`src/rtl/mul_pkg.sv`:
```
// Shared multiplier/divider writeback types: widths, queue tag/entry layouts and funct3 encodings.
package mul_pkg;

    localparam int unsigned XLEN = 64;
    localparam int unsigned RD_W = 5;

    typedef struct packed {
        logic [RD_W-1:0] rd;
        logic            hi;
        logic            w;
    } mul_tag_t;

    typedef struct packed {
        mul_tag_t        tag;
        logic            done;
        logic [XLEN-1:0] data;
    } mul_entry_t;

    // RV64M funct3 values seen by upstream issue logic
    typedef enum logic [2:0] {
        F3_MUL    = 3'b000,
        F3_MULH   = 3'b001,
        F3_MULHSU = 3'b010,
        F3_MULHU  = 3'b011
    } mul_funct3_e;

    function automatic logic f3_is_hi(mul_funct3_e f3);
        return f3 != F3_MUL;
    endfunction

    function automatic logic f3_is_signed(mul_funct3_e f3);
        return (f3 == F3_MUL) || (f3 == F3_MULH) || (f3 == F3_MULHSU);
    endfunction

endpackage

```
`src/rtl/mul_wb_queue_if.sv`:
```
// Issue, multiplier-result and writeback signals of the multiplier writeback queue.
interface mul_wb_queue_if;
    import mul_pkg::*;

    logic                issue_fire;
    logic [RD_W-1:0]     issue_rd;
    logic                issue_hi;
    logic                issue_w;
    logic                issue_allow;
    logic                mul_out_valid;
    logic [XLEN-1:0]     mul_result_hi;
    logic [XLEN-1:0]     mul_result_lo;
    logic                flush;
    logic                wb_valid;
    logic                wb_ready;
    logic [RD_W-1:0]     wb_rd;
    logic [XLEN-1:0]     wb_data;
    logic                proto_err;

    modport master (
        output issue_fire, issue_rd, issue_hi, issue_w,
        output mul_out_valid, mul_result_hi, mul_result_lo,
        output flush, wb_ready,
        input  issue_allow, wb_valid, wb_rd, wb_data, proto_err
    );

    modport slave (
        input  issue_fire, issue_rd, issue_hi, issue_w,
        input  mul_out_valid, mul_result_hi, mul_result_lo,
        input  flush, wb_ready,
        output issue_allow, wb_valid, wb_rd, wb_data, proto_err
    );

endinterface

```
`src/rtl/mul_res_fmt.sv`:
```
// Selects/extends the 64-bit writeback value from a multiplier (or divider) result pair.
module mul_res_fmt
    import mul_pkg::*;
(
    input  logic            hi_i,
    input  logic            w_i,
    input  logic [XLEN-1:0] result_hi_i,
    input  logic [XLEN-1:0] result_lo_i,
    output logic [XLEN-1:0] data_o
);

    // Word ops win over hi-select
    always_comb begin
        data_o = result_lo_i;
        if (w_i) begin
            data_o = {{(XLEN-32){result_lo_i[31]}}, result_lo_i[31:0]};
        end else if (hi_i) begin
            data_o = result_hi_i;
        end
    end

endmodule

```
`src/rtl/mul_wb_queue.sv`:
```
// In-order tag queue pairing multiplier results with issued ops and holding them for writeback.
module mul_wb_queue
    import mul_pkg::*;
#(
    parameter int unsigned DEPTH = 2
) (
    input  logic           clock,
    input  logic           reset,
    mul_wb_queue_if.slave  bus
);

    localparam int unsigned PTR_W = (DEPTH > 1) ? $clog2(DEPTH) : 1;
    localparam int unsigned CNT_W = $clog2(DEPTH + 1);

    mul_entry_t       entry_q [DEPTH];
    mul_entry_t       entry_d [DEPTH];
    logic [PTR_W-1:0] head_q, head_d;
    logic [PTR_W-1:0] tail_q, tail_d;
    logic [PTR_W-1:0] fill_q, fill_d;
    logic [CNT_W-1:0] count_q, count_d;
    logic             proto_err_q, proto_err_d;

    logic             full_c;
    logic             head_done_c;
    logic             pending_c;
    logic             push_c;
    logic             pop_c;
    mul_tag_t         fill_tag_c;
    logic [XLEN-1:0]  fmt_data_c;

    assign full_c      = (count_q == CNT_W'(DEPTH));
    assign head_done_c = (count_q != '0) && entry_q[head_q].done;
    // fill==tail is ambiguous when full: then the head entry itself may still be waiting
    assign pending_c   = (fill_q != tail_q) || (full_c && !entry_q[fill_q].done);
    assign push_c      = bus.issue_fire && !full_c;
    assign pop_c       = head_done_c && bus.wb_ready;
    assign fill_tag_c  = entry_q[fill_q].tag;

    mul_res_fmt u_fmt (
        .hi_i        (fill_tag_c.hi),
        .w_i         (fill_tag_c.w),
        .result_hi_i (bus.mul_result_hi),
        .result_lo_i (bus.mul_result_lo),
        .data_o      (fmt_data_c)
    );

    // Next-state: flush overrides issue, completion and pop in the same cycle
    always_comb begin
        entry_d     = entry_q;
        head_d      = head_q;
        tail_d      = tail_q;
        fill_d      = fill_q;
        count_d     = count_q;
        proto_err_d = proto_err_q;

        if (bus.flush) begin
            for (int i = 0; i < int'(DEPTH); i++) begin
                entry_d[i].done = 1'b0;
            end
            head_d  = '0;
            tail_d  = '0;
            fill_d  = '0;
            count_d = '0;
        end else begin
            if (push_c) begin
                entry_d[tail_q].tag.rd = bus.issue_rd;
                entry_d[tail_q].tag.hi = bus.issue_hi;
                entry_d[tail_q].tag.w  = bus.issue_w;
                entry_d[tail_q].done   = 1'b0;
                tail_d                 = tail_q + PTR_W'(1);
            end else if (bus.issue_fire) begin
                proto_err_d = 1'b1;
            end

            if (bus.mul_out_valid) begin
                if (pending_c) begin
                    entry_d[fill_q].data = fmt_data_c;
                    entry_d[fill_q].done = 1'b1;
                    fill_d               = fill_q + PTR_W'(1);
                end else begin
                    proto_err_d = 1'b1;
                end
            end

            if (pop_c) begin
                entry_d[head_q].done = 1'b0;
                head_d               = head_q + PTR_W'(1);
            end

            count_d = count_q + CNT_W'(push_c) - CNT_W'(pop_c);
        end
    end

    always_ff @(posedge clock or negedge reset) begin
        if (!reset) begin
            for (int i = 0; i < int'(DEPTH); i++) begin
                entry_q[i] <= '0;
            end
            head_q      <= '0;
            tail_q      <= '0;
            fill_q      <= '0;
            count_q     <= '0;
            proto_err_q <= 1'b0;
        end else begin
            entry_q     <= entry_d;
            head_q      <= head_d;
            tail_q      <= tail_d;
            fill_q      <= fill_d;
            count_q     <= count_d;
            proto_err_q <= proto_err_d;
        end
    end

    // Head entry is only visible while it is complete
    assign bus.issue_allow = !full_c;
    assign bus.wb_valid    = head_done_c;
    assign bus.wb_rd       = head_done_c ? entry_q[head_q].tag.rd : '0;
    assign bus.wb_data     = head_done_c ? entry_q[head_q].data   : '0;
    assign bus.proto_err   = proto_err_q;

endmodule
```
`src/flat_wrapper.sv`:
```
// flat-port wrapper written by rule: the top's interface ports become plain ports
module mul_wb_queue_flat import mul_pkg::*;
#(
    parameter int unsigned DEPTH = 2
)
  (clock, reset, bus_issue_fire, bus_issue_rd, bus_issue_hi, bus_issue_w, bus_mul_out_valid, bus_mul_result_hi, bus_mul_result_lo, bus_flush, bus_wb_ready, bus_issue_allow, bus_wb_valid, bus_wb_rd, bus_wb_data, bus_proto_err);
  mul_wb_queue_if bus_i ();
  input  logic clock;
  input  logic reset;
  input wire logic [$bits(bus_i.issue_fire)-1:0] bus_issue_fire;
  input wire logic [$bits(bus_i.issue_rd)-1:0] bus_issue_rd;
  input wire logic [$bits(bus_i.issue_hi)-1:0] bus_issue_hi;
  input wire logic [$bits(bus_i.issue_w)-1:0] bus_issue_w;
  input wire logic [$bits(bus_i.mul_out_valid)-1:0] bus_mul_out_valid;
  input wire logic [$bits(bus_i.mul_result_hi)-1:0] bus_mul_result_hi;
  input wire logic [$bits(bus_i.mul_result_lo)-1:0] bus_mul_result_lo;
  input wire logic [$bits(bus_i.flush)-1:0] bus_flush;
  input wire logic [$bits(bus_i.wb_ready)-1:0] bus_wb_ready;
  output wire logic [$bits(bus_i.issue_allow)-1:0] bus_issue_allow;
  output wire logic [$bits(bus_i.wb_valid)-1:0] bus_wb_valid;
  output wire logic [$bits(bus_i.wb_rd)-1:0] bus_wb_rd;
  output wire logic [$bits(bus_i.wb_data)-1:0] bus_wb_data;
  output wire logic [$bits(bus_i.proto_err)-1:0] bus_proto_err;
  assign bus_i.issue_fire = bus_issue_fire;
  assign bus_i.issue_rd = bus_issue_rd;
  assign bus_i.issue_hi = bus_issue_hi;
  assign bus_i.issue_w = bus_issue_w;
  assign bus_i.mul_out_valid = bus_mul_out_valid;
  assign bus_i.mul_result_hi = bus_mul_result_hi;
  assign bus_i.mul_result_lo = bus_mul_result_lo;
  assign bus_i.flush = bus_flush;
  assign bus_i.wb_ready = bus_wb_ready;
  assign bus_issue_allow = bus_i.issue_allow;
  assign bus_wb_valid = bus_i.wb_valid;
  assign bus_wb_rd = bus_i.wb_rd;
  assign bus_wb_data = bus_i.wb_data;
  assign bus_proto_err = bus_i.proto_err;
  mul_wb_queue #(.DEPTH(DEPTH)) u_core (.clock(clock), .reset(reset), .bus(bus_i));
endmodule
```
`config.mk`:
```
export PLATFORM = ihp-sg13g2
export DESIGN_NAME = mul_wb_queue_flat
export DESIGN_NICKNAME = d
export VERILOG_FILES = /design/src/rtl/mul_pkg.sv /design/src/rtl/mul_wb_queue_if.sv /design/src/rtl/mul_res_fmt.sv /design/src/rtl/mul_wb_queue.sv /design/src/flat_wrapper.sv
export SDC_FILE = /design/constraint.sdc
export NUM_CORES = 1
export LEC_CHECK = 0
export BUFFER_PORTS_ARGS = -buffer_cell sg13g2_buf_4
export CAP_MARGIN = 20
export CORE_MARGIN = 24
export CORE_UTILIZATION = 50
export CTS_CLUSTER_DIAMETER = 150
export DETAILED_ROUTE_END_ITERATION = 8
export PLACE_DENSITY = 0.75
export SLEW_MARGIN = 10
export SYNTH_ARGS = -nofsm -noshare
export SYNTH_HDL_FRONTEND = slang
export SYNTH_SLANG_ARGS = --single-unit
```
`constraint.sdc`:
```
create_clock -name clock -period 2.7 [get_ports clock]
set_clock_uncertainty 0.1 [all_clocks]
set_input_delay 0.675 -clock clock [delete_from_list [all_inputs] [get_ports clock]]
set_output_delay 0.675 -clock clock [all_outputs]
set_load 0.05 [all_outputs]
```
==> results.tsv, run 1 <==
metric	value	unit
outcome	finished, violations left	
violations	fanout limit	
die_h	219	um
drive_gt1_share	24.6	%
clockBufferDepth	3	
setup_ws	0.268	ns
drcViolationCount	0	
pin_count	213	
crit_type	flip-flop to output port	
post_cts.repair.setup_buffers	0	
p_leak	0.740	uW
first_pass_iters	4	
cts.clk_slew.worst_paths	0.03	ns
cts_root_buf	buf_8	
track_usage	9.05	%
grt_pass1_wl	50.1	mm
antenna_found_initial	0	
worstPathRequired	1.92	ns
ctsResizeCount	0	
vias	6613	
yosysMostFrequentCell	dfrbpq_1	
ys_warn_count	1	
avgSynthCellArea	18.3	um^2
start_util	51.6	%
synth.largest_area_cell	dfrbpq_1	
setup_violations	0	
ys_top_cells_by_area	dfrbpq_1 50%, mux2_1 18%, o21ai_1 8.5%	
synth.net_count	943	
fin_tns_setup	0	ns
syn_inst	802	
core.rowCount	44	
vias_per_cell	5.93	
cts_buffers	49	
die-area	48100	um^2
grt-ovfl-total	0	
powerDensity	448	nW/um^2
gp_congestion	0.575	
num_tap_cells	0	
io_buffers	212	
synth_cell_types	30	
clk_latency	0.37	ns
cts_tree	built	
synth_top_flop_cell	dfrbpq_1	
end_kind	output port	
drt_wl_total	32.5	mm
fmax	0.411	GHz
final_hold_viol_count	0	
final_antenna_net_count	0	
routedWlPerCell	29.1	um
crit_path_max_fanout	8	
synth_top_cell_area_share	50.1	%
ctsHoldBuffers	0	
dp_hpwl	26.2	mm
pre_cts_ws	0.613	ns
post-route-period-util	90.1	%
slew_headroom	85.8	%
syn_area	14700	um^2
irDropWorstVdd	8.20	mV
ys_top_cells_by_count	150 x dfrbpq_1, 146 x mux2_1, 138 x o21ai_1	
drtIter0Drc	226	
grt_pass1_vias	7148	
dieWidth	219	um
core_area	28400	um^2
area_growth_syn_to_layout	31.4	%
cap_violations	0	
critPathLaunchType	flip-flop	
grt_max_degree	17	
drv_fanout	1	
ys_seq_area_share	50.1	%
antennaDiodeCount	0	
ys_ff_latch	150	
fin_crit	2.43	ns
drv_slew	0	
min_path_type	flip-flop to flip-flop	
tightest_slew	0.355	ns
arrival	1.66	ns
nFillCells	1330	
nNetsFinal	1249	
htreeDepth	5	
rsz0062_at_grt	no	
final_util	67.8	%
clock_sinks	150	
[worst max-delay path, stage by stage (launching register included)]
cell,delay [ns]
dfrbpq_1,0.23
buf_1,0.14
buf_1,0.21
buf_1,0.18
buf_1,0.17
a21oi_1,0.12
nor2_1,0.08
buf_4,0.15
[final timing paths]
| kind | start | end | slack (ns) | cells past startpoint |
|---|---|---|---|---|
| max reg2reg | u_core.count_q[0] | u_core.entry_q[37] | 0.85 | 8 |
| max in group asynchronous | reset | u_core.entry_q[89] | 1.42 | 4 |
| min | u_core.entry_q[112] | u_core.entry_q[112] | 0.19 | 2 |
| max | u_core.head_q | bus_wb_data[61] | 0.27 | 7 |
| min reg2reg | u_core.entry_q[112] | u_core.entry_q[112] | 0.19 | 2 |
| min in group asynchronous | reset | u_core.entry_q[136] | 0.54 | 2 |
[cell type report]
class                      instances  area [um^2]  share of cell area [%]
clock buffer                      49         1500                    7.80
inverter                           9         52.6                   0.273
timing repair buffer             331         3950                    20.5
sequential                       150         7350                    38.1
multi-input combinational        567         6370                    33.0
clock inverter                    10         54.4                   0.282
[metrics by stage]
stage	hold WS (ns)	power, uW	cells	area [um^2]
floorplan	0.168	5660	802	14700
global placement	0.178	6070	1057	17700
detailed placement	0.182	6110	1057	17700
CTS	0.189	8660	1116	19300
global route	0.202	9000	1116	19300
finish	0.186	8640	1116	19300
[sequential cells by signal, summed over array words and instances, names as in the netlist]
name                  cells
u_core.bus.proto_err      1
u_core.count_q            2
u_core.entry_q          144
u_core.fill_q             1
u_core.head_q             1
u_core.tail_q             1
[placed cells by master, fill, tap and decap left out, types with 2 or more instances in the layout]
cell type  Yosys  final
inv_2          2      2
a21oi_1      109    109
mux2_1       146    146
nand2_1        4      4
o21ai_1      138    138
buf_8          6     33
inv_1          7     17
nor3_1         4      4
buf_4         14    212
nand2b_1       2      2
a22oi_1        2      2
nor2b_2        2      2
or2_1          3      3
nor2b_1       73     73
buf_1         33    114
dfrbpq_1     150    150
buf_2         20      5
nor2_1        73     73
buf_16         3     16
[kinds of logic (layout without fill, tap and decap cells)]
group / Yosys count / count (layout) / synth area share, %
AOI/OAI and AO/OA: 251 / 251 / 15.6
and+or+nand+nor: 169 / 169 / 9.67
DFF: 150 / 150 / 50.1
muxes: 146 / 146 / 18.1
buffers and inverters: 85 / 399 / 6.50
xor gates and xnor gates: 1 / 1 / 0.0989
[layer usage]
metal   track usage (%)  wire length, um  share of wire [%]  up-vias
Metal1                -                -                  -     3532
Metal2             22.7            17700                 55     2992
Metal3             14.4            14300                 44       89
Metal4                0              502                1.5        0
Metal5                0                0                  0        -
[where the power goes]
group / switching [uW] / total [uW] / internal [uW]
registers: 307 / 4580 / 4270
clock network: 767 / 2530 / 1770
logic: 671 / 1530 / 854
Power figures use the tool's default switching activity.
==> inputs of run 2 (changes only) <==
ABC_AREA = 1   (was not set)
CELL_PAD_IN_SITES_DETAIL_PLACEMENT = 0   (was not set)
CELL_PAD_IN_SITES_GLOBAL_PLACEMENT = 1   (was not set)
CORE_UTILIZATION = 46   (was 50)
PLACE_DENSITY = 0.87   (was 0.75)
==> run 2 against run 1 <==
Net effect: the flow still finishes with violations (fanout limit); first-iteration DRC count rose by 95%; power grew 3.7%; via count up 32%; worst setup slack worse by 0.019 ns; largest power group unchanged; non-clock buffer count rose by 36; utilization is 9.8 points lower; global-route usage increased by 0.12 points; hold slack worse by 0.0010 ns.
==> results.tsv, run 2 <==
metric	value	unit
crit_path_max_fanout	8	
crit_path_end	bus_wb_data[17]	
gp_congestion	0.565	
antenna_found_initial	0	
worstReg2RegEnd	u_core.entry_q[22]	
vias_per_cell	5.56	
cpPeakStageDelay	0.22	ns
synth_top_cell_area_share	43.5	%
path_cells	buf_1 -> nand2_1 -> nand2_1 -> nand2_1 -> buf_4 -> buf_1 -> a21oi_1 -> buf_4	
place_area	19500	um^2
die_h	240	um
io_buffers	212	
drive_gt1_share	22.7	%
ys_top_cells_by_count	421 x nand2_1, 166 x nand3_1, 150 x dfrbpq_1	
cp_common_cell	nand2_1	
timing.rr.start	u_core.fill_q	
num_tap_cells	0	
slew_headroom	84.1	%
reg2regPathDepth	9	
outcome	finished, violations left	
worst-path-stages	8	
synth.largest_area_cell	dfrbpq_1	
pin_count	213	
die-area	57400	um^2
grt_pass1_wl	61.8	mm
synth_cell_types	23	
regMostFlops	u_core.entry_q	
tightest_slew	0.399	ns
post_cts.repair.setup_buffers	0	
dp_hpwl	32.5	mm
synth.net_count	1377	
cap_violations	0	
final_common_cell	nand2_1	
critPathLaunchType	flip-flop	
fmax	0.408	GHz
final_antenna_net_count	0	
fin_tns_setup	0	ns
ys_seq_area_share	43.5	%
first_pass_iters	5	
antennaDiodeCount	0	
drt_wl_total	39.6	mm
crit_buf_inv	4	
ys_top_cells_by_area	dfrbpq_1 44%, nand2_1 18%, nand3_1 8.9%	
final_hold_viol_count	0	
p_leak	1.10	uW
crit_path_top_delay_cell	nand2_1	
irDropWorstVdd	26.5	mV
grt_max_degree	17	
end_kind	output port	
ctsResizeCount	0	
dieWidth	240	um
worstPathRequired	1.92	ns
arrival	1.68	ns
r2r_slack	0.79	ns
drcViolationCount	0	
post-route-period-util	90.8	%
ys_ff_latch	150	
ys_warn_count	1	
min_path_type	flip-flop to flip-flop	
routedWlPerCell	25.3	um
vias	8705	
crit_start	u_core.head_q	
clock_sinks	150	
grt-ovfl-total	0	
fin_crit	2.45	ns
cts_tree	built	
cts_buffers	49	
rsz0062_at_grt	no	
clockBufferDepth	3	
powerDensity	426	nW/um^2
critical-path-top-delay-family	buffers and inverters	
syn_inst	1236	
cts_root_buf	buf_8	
grt_pass1_vias	9137	
start_util	46.6	%
drv_fanout	1	
core.rowCount	50	
track_usage	9.17	%
violations	fanout limit	
setup_violations	0	
syn_area	16900	um^2
yosysMostFrequentCell	nand2_1	
drtIter0Drc	440	
ctsHoldBuffers	0	
avgSynthCellArea	13.7	um^2
synth_top_flop_cell	dfrbpq_1	
largest_reg_flops	144	
stdcell_area	21000	um^2
cts.clk_slew.worst_paths	0.02	ns
nNetsFinal	1698	
crit_type	flip-flop to output port	
area_growth_syn_to_layout	24.4	%
htreeDepth	5	
final_cell_mix	421 x nand2_1, 213 x buf_4, 166 x nand3_1	
core_area	36200	um^2
reg_top3	u_core.entry_q: 144 flops, u_core.count_q: 2 flops	
clk_latency	0.37	ns
wl_metal2	20.8	mm
wl_metal4	826	um
drv_slew	0	
metal3WireLength	17.9	mm
run 2: cell types whose count changed after synthesis, sizes merged, moves of 3 or more:
cell	delta
mux2	-146
o21ai	-54
or2	-3
nor2	-64
buf	+21
nand3	+165
nor3	-3
nor2b	-73
inv	+138
a21oi	-35
nand2	+493
run 2: area by class of cell:
class                           instances  area [um^2]
Clock buffer                           49         1500
Clock inverter                         10         54.4
Fill cell                            2037        15200
Inverter                              147          818
Multi-Input combinational cell        842         7010
Sequential cell                       150         7350
Timing Repair Buffer                  367         4270
run 2: worst min path at each step:
stage	start	end	cells past startpoint
global route	u_core.entry_q[130]	u_core.entry_q[130]	2
detailed placement	u_core.entry_q[91]	u_core.entry_q[91]	2
floorplan	u_core.entry_q[131]	u_core.entry_q[131]	2
global placement	u_core.entry_q[91]	u_core.entry_q[91]	2
finish	u_core.bus.proto_err	u_core.bus.proto_err	2
CTS	u_core.bus.proto_err	u_core.bus.proto_err	2
run 2: power breakdown:
group / total (uW) / internal, uW / switching [uW]
sequential: 4640 / 4290 / 349
clock: 2540 / 1770 / 772
combinational: 1780 / 725 / 1050
run 2: tightest hold or removal path, cell delays in order, from the launching register on:
cell and delay (ns):
dfrbpq_1 0.18, inv_1 0.03, o21ai_1 0.04
run 2: cells by family (layout without fill, tap and decap cells):
group                  Yosys count  count (layout)  synth area share (%)
AND/OR/NAND/NOR                684             684                  33.1
buffers and inverters          244             573                  14.9
AO/OA/AOI/OAI                  158             158                  8.49
flip-flops                     150             150                  43.5
run 2: metrics by stage:
stage               std cells  utilization [%]  worst slack (ns)  total power [uW]  hold WS, ns
floorplan                1236                -             0.911              5930        0.165
global placement         1506             53.7             0.603              6380        0.175
detailed placement       1506             53.7             0.587              6430        0.178
CTS                      1565             58.0             0.206              8980        0.186
global route             1565             58.0            0.0590              9370        0.193
finish                   1565             58.0             0.249              8950        0.185
run 2: routing by layer:
layer   track usage [%]  share of wire [%]
Metal2             22.4                 53
Metal3             15.0                 45
Metal4           0.0603                2.1
Metal5                0              0.018
